[src/rtl/multicycle_control.sv]
// Multicycle MIPS-style control unit: fetch/decode/execute sequencing with a
// bounded memory handshake and a sticky fault state.
module multicycle_control #(
    parameter int ALU_CTRL_W  = 4,
    parameter int MEM_TIMEOUT = 15
) (
    input  logic                  clk,
    input  logic                  reset,
    input  logic [5:0]            opcode,
    input  logic [5:0]            funct,
    input  logic                  zero,
    input  logic                  mem_ready,
    output logic                  iord,
    output logic                  mem_read,
    output logic                  mem_write,
    output logic                  ir_write,
    output logic                  pc_en,
    output logic [1:0]            pc_src,
    output logic                  alu_src_a,
    output logic [2:0]            alu_src_b,
    output logic                  reg_write,
    output logic [1:0]            reg_dst,
    output logic [1:0]            mem_to_reg,
    output logic [ALU_CTRL_W-1:0] alu_control,
    output logic                  fault,
    output logic                  instr_done,
    output logic [3:0]            state
);

    // state  | meaning
    // FETCH  | read instruction at PC, PC <= PC+4 on mem_ready
    // DECODE | branch target into ALUOut, dispatch on opcode
    // MEMADR | effective address for lw/sw
    // MEMRD  | data read, wait for mem_ready
    // MEMWB  | MDR -> rt
    // MEMWR  | data write, wait for mem_ready
    // RTEXEC | R-type ALU operation
    // ALUWB  | ALUOut -> rd
    // BRANCH | beq/bne compare and conditional PC load
    // IEXEC  | immediate ALU operation
    // IWB    | ALUOut -> rt
    // JUMP   | PC <= jump target
    // JAL    | PC <= jump target, $31 <= PC
    // JR     | PC <= register A
    // FAULT  | sticky error, left only by reset
    typedef enum logic [3:0] {
        S_FETCH  = 4'd0,
        S_DECODE = 4'd1,
        S_MEMADR = 4'd2,
        S_MEMRD  = 4'd3,
        S_MEMWB  = 4'd4,
        S_MEMWR  = 4'd5,
        S_RTEXEC = 4'd6,
        S_ALUWB  = 4'd7,
        S_BRANCH = 4'd8,
        S_IEXEC  = 4'd9,
        S_IWB    = 4'd10,
        S_JUMP   = 4'd11,
        S_JAL    = 4'd12,
        S_JR     = 4'd13,
        S_FAULT  = 4'd15
    } state_e;

    localparam logic [3:0] ALU_ADD  = 4'b0000;
    localparam logic [3:0] ALU_SUB  = 4'b0001;
    localparam logic [3:0] ALU_AND  = 4'b0010;
    localparam logic [3:0] ALU_OR   = 4'b0011;
    localparam logic [3:0] ALU_XOR  = 4'b0100;
    localparam logic [3:0] ALU_SLL  = 4'b0101;
    localparam logic [3:0] ALU_SRL  = 4'b0110;
    localparam logic [3:0] ALU_SRA  = 4'b0111;
    localparam logic [3:0] ALU_SLT  = 4'b1000;
    localparam logic [3:0] ALU_SLTU = 4'b1001;
    localparam logic [3:0] ALU_NOR  = 4'b1010;
    localparam logic [3:0] ALU_SLLV = 4'b1011;
    localparam logic [3:0] ALU_SRLV = 4'b1100;
    localparam logic [3:0] ALU_SRAV = 4'b1101;
    localparam logic [3:0] ALU_LUI  = 4'b1110;

    localparam logic [5:0] OP_RTYPE = 6'b000000;
    localparam logic [5:0] OP_J     = 6'b000010;
    localparam logic [5:0] OP_JAL   = 6'b000011;
    localparam logic [5:0] OP_BEQ   = 6'b000100;
    localparam logic [5:0] OP_BNE   = 6'b000101;
    localparam logic [5:0] OP_LW    = 6'b100011;
    localparam logic [5:0] OP_SW    = 6'b101011;
    localparam logic [5:0] FN_JR    = 6'b001000;

    localparam int CNT_W = (MEM_TIMEOUT < 2) ? 1 : $clog2(MEM_TIMEOUT + 1);
    localparam logic [CNT_W-1:0] CNT_LAST = CNT_W'(MEM_TIMEOUT - 1);

    // {valid, alu code}
    function automatic logic [4:0] r_decode(input logic [5:0] f);
        case (f)
            6'b100000, 6'b100001: r_decode = {1'b1, ALU_ADD};
            6'b100010, 6'b100011: r_decode = {1'b1, ALU_SUB};
            6'b100100:            r_decode = {1'b1, ALU_AND};
            6'b100101:            r_decode = {1'b1, ALU_OR};
            6'b100110:            r_decode = {1'b1, ALU_XOR};
            6'b100111:            r_decode = {1'b1, ALU_NOR};
            6'b101010:            r_decode = {1'b1, ALU_SLT};
            6'b101011:            r_decode = {1'b1, ALU_SLTU};
            6'b000000:            r_decode = {1'b1, ALU_SLL};
            6'b000010:            r_decode = {1'b1, ALU_SRL};
            6'b000011:            r_decode = {1'b1, ALU_SRA};
            6'b000100:            r_decode = {1'b1, ALU_SLLV};
            6'b000110:            r_decode = {1'b1, ALU_SRLV};
            6'b000111:            r_decode = {1'b1, ALU_SRAV};
            default:              r_decode = 5'b0_0000;
        endcase
    endfunction

    // {valid, zero-extended immediate, alu code}
    function automatic logic [5:0] i_decode(input logic [5:0] op);
        case (op)
            6'b001000: i_decode = {2'b10, ALU_ADD};
            6'b001001: i_decode = {2'b10, ALU_ADD};
            6'b001010: i_decode = {2'b10, ALU_SLT};
            6'b001011: i_decode = {2'b10, ALU_SLTU};
            6'b001111: i_decode = {2'b10, ALU_LUI};
            6'b001100: i_decode = {2'b11, ALU_AND};
            6'b001101: i_decode = {2'b11, ALU_OR};
            6'b001110: i_decode = {2'b11, ALU_XOR};
            default:   i_decode = 6'b00_0000;
        endcase
    endfunction

    state_e           state_q, state_d;
    logic [CNT_W-1:0] wait_cnt_q, wait_cnt_d;
    logic [4:0]       r_dec;
    logic [5:0]       i_dec;
    logic             mem_state;
    logic             timeout;
    logic [3:0]       alu_code;

    assign r_dec     = r_decode(funct);
    assign i_dec     = i_decode(opcode);
    assign mem_state = (state_q == S_FETCH) || (state_q == S_MEMRD) || (state_q == S_MEMWR);
    assign timeout   = mem_state && !mem_ready && (wait_cnt_q == CNT_LAST);

    always_ff @(posedge clk) begin
        if (reset) begin
            state_q    <= S_FETCH;
            wait_cnt_q <= '0;
        end else begin
            state_q    <= state_d;
            wait_cnt_q <= wait_cnt_d;
        end
    end

    always_comb begin
        state_d = state_q;
        case (state_q)
            S_FETCH: begin
                if (mem_ready)    state_d = S_DECODE;
                else if (timeout) state_d = S_FAULT;
            end
            S_DECODE: begin
                state_d = S_FAULT;
                if (opcode == OP_LW || opcode == OP_SW) state_d = S_MEMADR;
                else if (opcode == OP_RTYPE) begin
                    if (funct == FN_JR) state_d = S_JR;
                    else if (r_dec[4])  state_d = S_RTEXEC;
                end
                else if (opcode == OP_BEQ || opcode == OP_BNE) state_d = S_BRANCH;
                else if (opcode == OP_J)   state_d = S_JUMP;
                else if (opcode == OP_JAL) state_d = S_JAL;
                else if (i_dec[5])         state_d = S_IEXEC;
            end
            S_MEMADR: state_d = (opcode == OP_SW) ? S_MEMWR : S_MEMRD;
            S_MEMRD: begin
                if (mem_ready)    state_d = S_MEMWB;
                else if (timeout) state_d = S_FAULT;
            end
            S_MEMWR: begin
                if (mem_ready)    state_d = S_FETCH;
                else if (timeout) state_d = S_FAULT;
            end
            S_RTEXEC: state_d = S_ALUWB;
            S_IEXEC:  state_d = S_IWB;
            S_MEMWB, S_ALUWB, S_IWB, S_BRANCH,
            S_JUMP, S_JAL, S_JR: state_d = S_FETCH;
            S_FAULT:  state_d = S_FAULT;
            default:  state_d = S_FAULT;
        endcase
    end

    // Counter restarts on any state change so each handshake gets its own budget.
    always_comb begin
        wait_cnt_d = wait_cnt_q;
        if (state_d != state_q)          wait_cnt_d = '0;
        else if (mem_state && !mem_ready) wait_cnt_d = wait_cnt_q + CNT_W'(1);
    end

    always_comb begin
        iord       = 1'b0;
        mem_read   = 1'b0;
        mem_write  = 1'b0;
        ir_write   = 1'b0;
        pc_en      = 1'b0;
        pc_src     = 2'b00;
        alu_src_a  = 1'b0;
        alu_src_b  = 3'b000;
        reg_write  = 1'b0;
        reg_dst    = 2'b00;
        mem_to_reg = 2'b00;
        alu_code   = ALU_ADD;
        fault      = 1'b0;
        instr_done = 1'b0;
        case (state_q)
            S_FETCH: begin
                mem_read  = 1'b1;
                alu_src_b = 3'b001;
                ir_write  = mem_ready;
                pc_en     = mem_ready;
            end
            S_DECODE: alu_src_b = 3'b011;
            S_MEMADR: begin
                alu_src_a = 1'b1;
                alu_src_b = 3'b010;
            end
            S_MEMRD: begin
                iord     = 1'b1;
                mem_read = 1'b1;
            end
            S_MEMWB: begin
                reg_write  = 1'b1;
                mem_to_reg = 2'b01;
                instr_done = 1'b1;
            end
            S_MEMWR: begin
                iord       = 1'b1;
                mem_write  = 1'b1;
                instr_done = mem_ready;
            end
            S_RTEXEC: begin
                alu_src_a = 1'b1;
                alu_code  = r_dec[3:0];
            end
            S_ALUWB: begin
                reg_write  = 1'b1;
                reg_dst    = 2'b01;
                instr_done = 1'b1;
            end
            S_BRANCH: begin
                alu_src_a  = 1'b1;
                alu_code   = ALU_SUB;
                pc_src     = 2'b01;
                pc_en      = (opcode == OP_BNE) ? ~zero : zero;
                instr_done = 1'b1;
            end
            S_IEXEC: begin
                alu_src_a = 1'b1;
                alu_src_b = i_dec[4] ? 3'b100 : 3'b010;
                alu_code  = i_dec[3:0];
            end
            S_IWB: begin
                reg_write  = 1'b1;
                instr_done = 1'b1;
            end
            S_JUMP: begin
                pc_src     = 2'b10;
                pc_en      = 1'b1;
                instr_done = 1'b1;
            end
            S_JAL: begin
                pc_src     = 2'b10;
                pc_en      = 1'b1;
                reg_write  = 1'b1;
                reg_dst    = 2'b10;
                mem_to_reg = 2'b10;
                instr_done = 1'b1;
            end
            S_JR: begin
                pc_src     = 2'b11;
                pc_en      = 1'b1;
                instr_done = 1'b1;
            end
            S_FAULT: fault = 1'b1;
            default: ;
        endcase
        if (reset) begin
            iord       = 1'b0;
            mem_read   = 1'b0;
            mem_write  = 1'b0;
            ir_write   = 1'b0;
            pc_en      = 1'b0;
            pc_src     = 2'b00;
            alu_src_a  = 1'b0;
            alu_src_b  = 3'b000;
            reg_write  = 1'b0;
            reg_dst    = 2'b00;
            mem_to_reg = 2'b00;
            alu_code   = ALU_ADD;
            fault      = 1'b0;
            instr_done = 1'b0;
        end
    end

    assign alu_control = ALU_CTRL_W'(alu_code);
    assign state       = state_q;

endmodule

[config.mk]
export PLATFORM = ihp-sg13g2
export DESIGN_NAME = multicycle_control
export DESIGN_NICKNAME = d
export VERILOG_FILES = /design/src/rtl/multicycle_control.sv
export SDC_FILE = /design/constraint.sdc
export NUM_CORES = 1
export LEC_CHECK = 0
export BUFFER_PORTS_ARGS = -buffer_cell sg13g2_buf_2
export CAP_MARGIN = 20
export CORE_MARGIN = 24
export CORE_UTILIZATION = 40
export DETAILED_ROUTE_END_ITERATION = 6
export PLACE_DENSITY = 0.62
export SYNTH_ARGS = -nofsm -noshare
export SYNTH_HDL_FRONTEND = slang
export SYNTH_SLANG_ARGS = --single-unit
[constraint.sdc]
create_clock -name clk -period 1.25 [get_ports clk]
set_clock_uncertainty 0.1 [all_clocks]
set_input_delay 0.0625 -clock clk [delete_from_list [all_inputs] [get_ports clk]]
set_output_delay 0.0625 -clock clk [all_outputs]
set_load 0.01 [all_outputs]
[ihp-sg13g2_excerpts/config.mk]
# Excerpt of ihp-sg13g2/config.mk
# The design's config.mk overrides what is set with ?=.
export DONT_USE_CELLS += \
sg13g2_lgcp_1 \
sg13g2_sighold \
sg13g2_slgcp_1 \
sg13g2_dfrbp_2
export MIN_ROUTING_LAYER    ?= Metal2
export MAX_ROUTING_LAYER    ?= Metal5
[ihp-sg13g2_excerpts/tech.lef]
# Excerpt of ihp-sg13g2/lef/sg13g2_tech.lef
LAYER Metal2
  TYPE ROUTING ;
  DIRECTION VERTICAL ;
  PITCH 0.48 ;
  WIDTH 0.20 ;
END Metal2
LAYER Metal3
  TYPE ROUTING ;
  DIRECTION HORIZONTAL ;
  PITCH 0.42 ;
  WIDTH 0.20 ;
END Metal3
LAYER Metal4
  TYPE ROUTING ;
  DIRECTION VERTICAL ;
  PITCH 0.48 ;
  WIDTH 0.20 ;
END Metal4
LAYER Metal5
  TYPE ROUTING ;
  DIRECTION HORIZONTAL ;
  PITCH 0.42 ;
  WIDTH 0.20 ;
END Metal5
# Excerpt of ihp-sg13g2/lef/sg13g2_stdcell.lef
SITE CoreSite
  CLASS CORE ;
  SIZE 0.48 BY 3.78 ;
END CoreSite
[ihp-sg13g2_excerpts/setRC.tcl]
# Excerpt of ihp-sg13g2/setRC.tcl
# kohm/um and pF/um, for estimates until the routed wires are extracted.
set_layer_rc -layer Metal2 -resistance 2.53519E-03 -capacitance 1.69121E-04
set_layer_rc -layer Metal3 -resistance 1.54329E-03 -capacitance 1.82832E-04
set_layer_rc -layer Metal4 -resistance 6.31424E-04 -capacitance 1.66454E-04
set_layer_rc -layer Metal5 -resistance 6.84051E-04 -capacitance 8.57431E-05
set_wire_rc -signal -resistance 2.07259E-03 -capacitance 1.73072E-04
set_wire_rc -clock -resistance 2.48603E-03 -capacitance 1.44812E-04
[ihp-sg13g2_excerpts/cells.lib]
/* Parts of the Liberty data used for synthesis and timing (excerpt, values as in the source).
   Cells: for some kinds of gate, the type with the most total area after synthesis of run 1. Some
   cells of the worst setup path after synthesis of run 1 are included. Some of that path's arcs
   have their delay table, with only the index points near the path's slews and loads. Where several
   tables fit an arc's edges, the slowest sets its delay; tables that set no delay on this path are
   left out. Other cells, attributes and tables are omitted. */
/* ihp-sg13g2/lib/sg13g2_stdcell_typ_1p20V_25C.lib */
library (sg13g2_stdcell_typ_1p20V_25C) {
  delay_model : table_lookup;
  capacitive_load_unit (1,pf);
  leakage_power_unit : "1pW";
  time_unit : "1ns";
  voltage_unit : "1V";
  nom_temperature : 25;
  nom_voltage : 1.2;
  operating_conditions (sg13g2_stdcell_typ_1p20V_25C) {
    process : 1;
    temperature : 25;
    voltage : 1.2;
  }
  lu_table_template (TIMING_DELAY_7x7ds1) {
    variable_1 : input_net_transition;
    variable_2 : total_output_net_capacitance;
  }
  cell (sg13g2_a221oi_1) {
    area : 14.5152;
    pin (Y) {
      direction : "output";
      function : "!((A1*A2)+(B1*B2)+C1)";
      timing () {
        related_pin : "A1";
        timing_sense : negative_unate;
        timing_type : combinational;
        when : "(A2 * B1 * !B2 * !C1)";
        cell_rise (TIMING_DELAY_7x7ds1) {
          index_1 ("0.0186, 0.0966, 0.174");
          index_2 ("0.001, 0.0234, 0.039");
          values ( \
            "0.10679, 0.30735, 0.444921", \
            "0.135137, 0.3378, 0.475713", \
            "0.154811, 0.360753, 0.498959" \
          );
        }
      }
    }
    pin (A1) {
      direction : "input";
      capacitance : 0.00296655;
      rise_capacitance : 0.00294125;
      fall_capacitance : 0.00299185;
    }
    pin (A2) {
      direction : "input";
      capacitance : 0.00300247;
      rise_capacitance : 0.00305076;
      fall_capacitance : 0.00295419;
    }
    pin (B1) {
      direction : "input";
      capacitance : 0.00292453;
      rise_capacitance : 0.00291621;
      fall_capacitance : 0.00293285;
    }
    pin (B2) {
      direction : "input";
      capacitance : 0.00302059;
      rise_capacitance : 0.00308525;
      fall_capacitance : 0.00295594;
    }
    pin (C1) {
      direction : "input";
      capacitance : 0.0028559;
      rise_capacitance : 0.00293337;
      fall_capacitance : 0.00277843;
    }
  }
  cell (sg13g2_buf_4) {
    area : 14.5152;
    pin (X) {
      direction : "output";
      function : "A";
      timing () {
        related_pin : "A";
        timing_sense : positive_unate;
        timing_type : combinational;
        cell_rise (TIMING_DELAY_7x7ds1) {
          index_1 ("0.0186, 0.0966");
          index_2 ("0.001, 0.0936");
          values ( \
            "0.0708627, 0.146472", \
            "0.112562, 0.189354" \
          );
        }
      }
    }
    pin (A) {
      direction : "input";
      capacitance : 0.00370215;
      rise_capacitance : 0.0038592;
      fall_capacitance : 0.00354511;
    }
  }
  cell (sg13g2_dfrbpq_1) {
    area : 48.9888;
    cell_leakage_power : 510.516;
    pin (Q) {
      direction : "output";
      function : "IQ";
      timing () {
        related_pin : "CLK";
        timing_sense : non_unate;
        timing_type : rising_edge;
        cell_rise (TIMING_DELAY_7x7ds1) {
          index_1 ("0.0186, 0.0966");
          index_2 ("0.001, 0.0234, 0.039");
          values ( \
            "0.156312, 0.221556, 0.264872", \
            "0.193883, 0.259702, 0.303134" \
          );
        }
      }
    }
    pin (CLK) {
      direction : "input";
      capacitance : 0.00276968;
      rise_capacitance : 0.00296935;
      fall_capacitance : 0.00253673;
    }
    pin (D) {
      direction : "input";
      capacitance : 0.00141962;
      rise_capacitance : 0.00140953;
      fall_capacitance : 0.00142972;
    }
    pin (RESET_B) {
      direction : "input";
      capacitance : 0.00508666;
      rise_capacitance : 0.00509659;
      fall_capacitance : 0.00507838;
    }
    ff (IQ,IQN) {
      clear : "RESET_B'";
      clocked_on : "CLK";
      next_state : "D";
    }
  }
  cell (sg13g2_nand2b_1) {
    area : 9.072;
    cell_leakage_power : 128.618;
    pin (Y) {
      direction : "output";
      function : "!(!A_N*B)";
    }
    pin (A_N) {
      direction : "input";
      capacitance : 0.00224218;
      rise_capacitance : 0.0022721;
      fall_capacitance : 0.00221226;
    }
    pin (B) {
      direction : "input";
      capacitance : 0.00302537;
      rise_capacitance : 0.00314371;
      fall_capacitance : 0.00290704;
    }
  }
  cell (sg13g2_nand4_1) {
    area : 10.8864;
    pin (Y) {
      direction : "output";
      function : "!(A*B*C*D)";
      timing () {
        related_pin : "C";
        timing_sense : negative_unate;
        timing_type : combinational;
        cell_fall (TIMING_DELAY_7x7ds1) {
          index_1 ("0.0966, 0.174, 0.3294");
          index_2 ("0.001, 0.0234");
          values ( \
            "0.10484, 0.287102", \
            "0.122763, 0.31317", \
            "0.149237, 0.359991" \
          );
        }
      }
    }
    pin (A) {
      direction : "input";
      capacitance : 0.00287103;
      rise_capacitance : 0.00290247;
      fall_capacitance : 0.00283958;
    }
    pin (B) {
      direction : "input";
      capacitance : 0.00301034;
      rise_capacitance : 0.00310698;
      fall_capacitance : 0.00291369;
    }
    pin (C) {
      direction : "input";
      capacitance : 0.00302907;
      rise_capacitance : 0.00313842;
      fall_capacitance : 0.00291972;
    }
    pin (D) {
      direction : "input";
      capacitance : 0.00299934;
      rise_capacitance : 0.00312127;
      fall_capacitance : 0.00287742;
    }
  }
  cell (sg13g2_nor2_1) {
    area : 7.2576;
    cell_leakage_power : 82.9235;
    pin (Y) {
      direction : "output";
      function : "!(A+B)";
      timing () {
        related_pin : "A";
        timing_sense : negative_unate;
        timing_type : combinational;
        cell_fall (TIMING_DELAY_7x7ds1) {
          index_1 ("0.0186, 0.0966, 0.174");
          index_2 ("0.001, 0.0234");
          values ( \
            "0.025147, 0.0766595", \
            "0.0514367, 0.123247", \
            "0.0665129, 0.158645" \
          );
        }
      }
    }
    pin (A) {
      direction : "input";
      capacitance : 0.00304068;
      rise_capacitance : 0.00301218;
      fall_capacitance : 0.00306918;
    }
    pin (B) {
      direction : "input";
      capacitance : 0.00291906;
      rise_capacitance : 0.00299277;
      fall_capacitance : 0.00284534;
    }
  }
  cell (sg13g2_nor3_1) {
    area : 9.072;
    pin (Y) {
      direction : "output";
      function : "!(A+B+C)";
      timing () {
        related_pin : "A";
        timing_sense : negative_unate;
        timing_type : combinational;
        cell_rise (TIMING_DELAY_7x7ds1) {
          index_1 ("0.174, 0.3294, 0.6408");
          index_2 ("0.001, 0.0234");
          values ( \
            "0.117871, 0.324683", \
            "0.138629, 0.36402", \
            "0.162883, 0.429912" \
          );
        }
      }
    }
    pin (A) {
      direction : "input";
      capacitance : 0.00301098;
      rise_capacitance : 0.00297013;
      fall_capacitance : 0.00305182;
    }
    pin (B) {
      direction : "input";
      capacitance : 0.00302226;
      rise_capacitance : 0.00301265;
      fall_capacitance : 0.00303188;
    }
    pin (C) {
      direction : "input";
      capacitance : 0.00289876;
      rise_capacitance : 0.00297618;
      fall_capacitance : 0.00282134;
    }
  }
  cell (sg13g2_o21ai_1) {
    area : 9.072;
    cell_leakage_power : 126.64;
    pin (Y) {
      direction : "output";
      function : "!((A1+A2)*B1)";
    }
    pin (A1) {
      direction : "input";
      capacitance : 0.00337155;
      rise_capacitance : 0.00346418;
      fall_capacitance : 0.00327892;
    }
    pin (A2) {
      direction : "input";
      capacitance : 0.0033406;
      rise_capacitance : 0.00352754;
      fall_capacitance : 0.00315366;
    }
    pin (B1) {
      direction : "input";
      capacitance : 0.00320963;
      rise_capacitance : 0.00329962;
      fall_capacitance : 0.00311964;
    }
  }
}
=== Use of the excerpt's cells after synthesis of run 1 ===
{| class="wikitable"
|+ Cells by type
! cell type !! number !! area (sq um)
|-
| dfrbpq_1 || 8 || 391.9
|-
| nor2_1 || 29 || 210.5
|-
| nor3_1 || 19 || 172.4
|-
| nand2b_1 || 16 || 145.2
|-
| o21ai_1 || 15 || 136.1
|-
| a221oi_1 || 7 || 101.6
|-
| buf_4 || 6 || 87.1
|-
| nand4_1 || 5 || 54.4
|-
| other types (24) || 103 || 1017.8
|-
| total || 208 || 2316.9
|}

=== Worst setup path after synthesis of run 1, arc by arc ===
No wires, ideal clock.

* Path type: register to register
* Launch clock arrival: 0.0000 ns

{| class="wikitable"
|+ Arc by arc
! cell type !! pins !! edge in and out !! input slew (ns) !! output load (pF) !! cell delay (ns) !! arrival at the output (ns)
|-
| dfrbpq_1 || CLK to Q || rise to rise || 0.0000 || 0.0213 || 0.2064 || 0.2064
|-
| buf_4 || A to X || rise to rise || 0.0951 || 0.0293 || 0.1353 || 0.3417
|-
| nor2_1 || A to Y || rise to fall || 0.0486 || 0.0086 || 0.0555 || 0.3971
|-
| nand2_1 || B to Y || fall to rise || 0.0530 || 0.0089 || 0.0629 || 0.4601
|-
| a21oi_1 || B1 to Y || rise to fall || 0.0551 || 0.0061 || 0.0469 || 0.5070
|-
| a221oi_1 || A1 to Y || fall to rise || 0.0621 || 0.0062 || 0.1697 || 0.6767
|-
| nand4_1 || C to Y || rise to fall || 0.1469 || 0.0122 || 0.2103 || 0.8871
|-
| nor3_1 || A to Y || fall to rise || 0.1742 || 0.0014 || 0.1217 || 1.0087
|}

* Arrival: 1.0087 ns
* Required time: 1.0183 ns
* Slack: 0.0095 ns

==> results of run 1 <==
==> layout by cell type, fill, tap and decap left out, types with 8 or more instances in the layout <==
master / instances
tiehi: 8
nor2b_2: 9
nand2b_1: 15
buf_2: 56
nor2b_1: 11
buf_8: 8
nand2_1: 10
inv_1: 8
buf_1: 57
a21oi_1: 9
o21ai_1: 15
nor2_1: 25
nor3_1: 12
==> power breakdown <==
group	switching, mW	internal [mW]
clock network	0.0607	0.0878
registers	0.0545	0.446
logic	0.904	0.939
==> worst max-delay path: stages, from the launching register on <==
cell,delay (ns)
dfrbpq_2,0.22
buf_2,0.10
buf_8,0.08
nand2b_1,0.05
a221oi_1,0.16
a221oi_1,0.15
xnor2_1,0.12
buf_2,0.11
nor3_1,0.11
==> final cells by class <==
class                      count  share of cell area (%)
clock buffer                   3                    1.22
inverter                       9                    1.53
multi-input combinational    178                    52.4
sequential                     8                    11.2
tie                            8                    1.63
timing repair buffer         123                    32.0
==> worst paths after layout <==
check / start / endpoint / slack (ns) / cells after the start
max: state[1] / wait_cnt_q[2] / -0.08 / 8
min: reset / wait_cnt_q[3] / 0.20 / 5
max reg2reg: state[1] / wait_cnt_q[2] / -0.08 / 8
min reg2reg: wait_cnt_q[3] / wait_cnt_q[3] / 0.29 / 2
==> stage by stage <==
| stage | worst slack, ns | util (%) | total power, mW | setup TNS, ns |
|---|---|---|---|---|
| finish | -0.0839 | 65.4 | 2.49 | -0.306 |
| global placement | -0.0539 | 54.6 | 1.78 | -0.200 |
| global route | -0.172 | 65.4 | 2.66 | -1.45 |
| detailed placement | -0.0924 | 54.6 | 1.77 | -0.326 |
| floorplan | 0.00954 | - | 1.28 | 0 |
| CTS | -0.0243 | 60.3 | 2.16 | -0.0911 |
==> layer usage <==
layer,share of wire (%),up-vias
Metal5,0,-
Metal2,53,803
Metal3,45,35
Metal1,-,957
Metal4,2.3,0
==> state kept, by name, summed over array words and instances (netlist names) <==
| name | count |
|---|---|
| state | 4 |
| wait_cnt_q | 4 |
==> cells by family (layout without fill, tap and decap cells) <==
kind of cell	Yosys count	count (layout)	synth area share, %
XOR/XNOR	8	8	5.01
AND/OR/NAND/NOR	130	130	49.8
AO/OA/AOI/OAI	38	38	16.9
multiplexers	2	2	1.57
buffers and inverters	21	135	9.48
flip-flops	8	8	16.9
other	1	8	0.313
==> repair_timing <==
action	CTS	global route
pin swaps	17	22
gates resized for setup	32	29
hold buffers	0	0
endpoints found under the setup margin	22	21
setup buffers	17	14
==> out/qor.yml, run 1 <==
status: "complete, but fails checks"
violations: "negative setup slack"
dr.pass1.iters: 4
cp.required_ns: 1.18
cts_buffers: 3
maxCapViolCount: 0
ys_seq_elements: 8
seqCellArea_um2: 399
rsz0062_at_grt: "yes"
die_h_um: 124
relSlewSlack_pct: 92.3
ys_top_cells_by_count: "29 x nor2_1, 19 x nor3_1, 17 x nor2b_1"
placed_area_mm2: 0.00298
vias: 1795
worstPathMaxFanout: 7
synth_cell_type_count: 32
drv_fanout: 0
syn_area_mm2: 0.00232
yosysTopAreaCell: "dfrbpq_1"
std_cell_rows: 19
nNetsFinal: 347
ys.flop_type: "dfrbpq_1"
setup-violations-final: 9
wl_per_cell_um: 20.9
synthTopCellsByArea: "dfrbpq_1 17%, nor2_1 9.1%, nor3_1 7.4%"
routed_wl_mm: 6.88
grt_overflow: 0
area_delta_synth_final_pct: 53.8
cts-root-buf: "buf_4"
htreeDepth: 1
drt_iter0_drc: 122
clock_latency_ns: 0.16
grtUsagemetal3_pct: 9.61
cts_tree: "built"
worst_pin_slew_ns: 0.194
die_w_um: 124
antenna_cells: 0
core-area_mm2: 0.00545
final_cell_area_mm2: 0.00356
finalWorstSetupSlack_ns: -0.0839
cts.sinks: 8
slew_viol_final: 0
hold_ws_ns: 0.203
pin_count: 42
crit_type: "reg2reg"
fp.dieArea_mm2: 0.0154
nFillCells: 306
grt_pass1_wl_mm: 10.5
synth_top_area_share_pct: 16.9
synthCells: 208
io_buffers: 41
grt_most_used_layer: "Metal2"
dp_cells: 298
synth.most_common_cell: "nor2_1"
place_congestion: 0.529
antenna_found_initial: 0
hold_viol: 0
clk_pin_slew_ns: 0.04
initial_core_util_pct: 42.5
synth-seq-area-share_pct: 16.9
hp-class: "in2reg"
avgSynthCellArea_um2: 11.1
drtAntennaViolNets: 0
critPathCaptureType: "flop"
max_freq_mhz: 750
vias_per_cell: 5.46
ir_worst_vdd_mv: 5.17
ys_warn_count: 1
power_density_mw_per_mm2: 700
crit_path_start_kind: "flop"
fin_cells: 329
drive_above_1_share_pct: 34.0
dr_wl_metal3_mm: 3.10
use_metal4_pct: 0.209
track_usage_pct: 5.73
tap_cells: 0
multi_input_area_mm2: 0.00187
grt_max_degree: 9
routed-wl-metal4_um: 159
worstPathArrival_ns: 1.26
drt-metal2-wl_mm: 3.62
period_minus_slack_ns: 1.33
metal2_usage_pct: 13.6
dp_hpwl_mm: 5.16
power.leakage_nw: 138
clockBufferDepth: 2
grt_pass1_vias: 1819
drc: 0
timing.final.crit_share_pct: 107
No activity file was read; power rests on OpenSTA's default activity.
==> inputs of run 2 (changes only) <==
- CTS_BUF_LIST: not set -> sg13g2_buf_4
- clock period: 1.25 -> 1.1 ns (I/O delays scaled with it)
==> run 2 against run 1 <==
The flow still finishes with violations (negative setup slack). First-iteration DRC count increased by 76%. Total power grew 49%. Fmax is 2.5% lower. Via count increased by 27%. Sequential power up 11%. Critical path depth rose by 2. Register-to-register slack worse by 0.18 ns. Cell area increased by 23%. Sequential share of layout area shrank 2.1 points.
==> out/qor.yml, run 2 (synthesis results as in run 1) <==
grt_pass1_wl_mm: 12.3
cp.required_ns: 1.03
relSlewSlack_pct: 92.1
grt_pass1_vias: 1973
place_congestion: 0.504
status: "complete, but fails checks"
grt_max_degree: 9
track_usage_pct: 6.72
clockBufferDepth: 2
cp_num_cells: 10
antenna_found_initial: 0
io_buffers: 41
rr_worst_depth: 10
routed_wl_mm: 9.56
critical_path.slowest_cell: "dfrbpq_2"
area_delta_synth_final_pct: 89.8
nNetsFinal: 399
period_minus_slack_ns: 1.37
cts_buffers: 3
cts-root-buf: "buf_4"
cts.sinks: 8
worstPathArrival_ns: 1.30
cp_common_cell: "nor3_2"
power.leakage_nw: 109
dr.pass1.iters: 5
slew_viol_final: 0
r2r_setup_slack_ns: -0.27
antenna_cells: 0
drive_above_1_share_pct: 41.9
ir_worst_vdd_mv: 10.4
clk_pin_slew_ns: 0.04
power_density_mw_per_mm2: 846
final_cell_mix: "85 x buf_1, 68 x buf_2, 18 x nor2_2"
power_mw: 3.72
vias: 2278
worstPathMaxFanout: 5
initial_core_util_pct: 42.5
timing.final.crit_share_pct: 124
tap_cells: 0
fin_cells: 382
max_freq_mhz: 731
reg2reg_from: "state[1]"
critPathCapture: "wait_cnt_q[2]"
wl_per_cell_um: 25.0
cp-startpoint: "state[1]"
cts_tree: "built"
drtAntennaViolNets: 0
path_buf_inv: 4
pin_count: 42
crit_path_max_incr_delay_ns: 0.20
rsz0062_at_grt: "yes"
worst_pin_slew_ns: 0.199
placed_area_mm2: 0.00331
crit_path_start_kind: "flop"
hold_viol: 0
drt_iter0_drc: 215
critPathCaptureType: "flop"
final_cell_area_mm2: 0.00440
hp-class: "in2reg"
final_common_cell: "buf_1"
maxCapViolCount: 0
grt_overflow: 0
r2r-end: "wait_cnt_q[2]"
core-area_mm2: 0.00545
dp_hpwl_mm: 5.64
setup-violations-final: 28
violations: "negative setup slack"
dp_cells: 337
post-place-ws_ns: -0.142
crit_type: "reg2reg"
drv_fanout: 0
fp.dieArea_mm2: 0.0154
die_h_um: 124
clock_latency_ns: 0.16
cp_cell_sequence: "buf_8 -> buf_4 -> buf_1 -> nand2b_1 -> a21oi_2 -> nor3_2 -> nor2_1 -> nand4_1 -> buf_2 -> nor3_2"
critical_path.top_delay_family: "simple AND/OR/NAND/NOR gates"
vias_per_cell: 5.96
std_cell_rows: 19
die_w_um: 124
htreeDepth: 1
drc: 0
finalWorstSetupSlack_ns: -0.268
run 2: cell count changes in the layout (fill, tap and decap cells not counted), sizes merged:
cell / before / now
dlygate4sd3: 0 / 1
inv: 9 / 10
buf: 126 / 177
run 2: routing by layer:
metal	GRT usage, %	routed length [µm]	up-vias
Metal4	0	1200	0
Metal2	18.5	4790	1023
Metal3	9.45	3570	193
Metal5	0	0	-
Metal1	-	-	1062
run 2: worst reg2reg max path, stage delays in order (launching register included):
cell and delay, ns:
dfrbpq_2 0.20, buf_8 0.09, buf_4 0.08, buf_1 0.08, nand2b_1 0.13, a21oi_2 0.10, nor3_2 0.07, nor2_1 0.07
nand4_1 0.12, buf_2 0.13, nor3_2 0.08
run 2: worst min path at each step:
stage               endpoint      start  depth (start not counted)
2_1_floorplan       ir_write  mem_ready                          2
3_3_place_gp        state[3]      reset                          2
3_5_place_dp        state[3]      reset                          2
4_1_cts             state[2]      reset                          3
5_1_grt        wait_cnt_q[3]      reset                          5
6_report       wait_cnt_q[3]      reset                          5
run 2: final cells by class:
type	instances	area, µm²
Clock buffer	3	43.5
Clock inverter	1	5.44
Fill cell	227	1050
Inverter	9	61.7
Multi-Input combinational cell	178	1980
Sequential cell	8	401
Tie cell	8	58.1
Timing Repair Buffer	175	1850
run 2: per-stage QoR:
step / setup TNS, ns / hold WS (ns) / utilization, %
2_1_floorplan: -0.145 / 0.0765 / -
3_3_place_gp: -1.41 / 0.163 / 60.8
3_5_place_dp: -1.48 / 0.165 / 60.8
4_1_cts: -2.51 / 0.170 / 72.7
5_1_grt: -5.57 / 0.226 / 80.7
6_report: -3.86 / 0.211 / 80.7
run 2: what timing repair did:
action	CTS	global route
setup endpoints to repair	27	30
hold endpoints to repair	1	0
hold buffers	1	0
pin swaps	28	29
setup buffers	31	25
gates resized for setup	66	53
run 2: where the power goes:
group	internal (mW)	switching, mW
clock	0.102	0.0645
sequential	0.509	0.0459
combinational	1.63	1.37
total	2.24	1.48
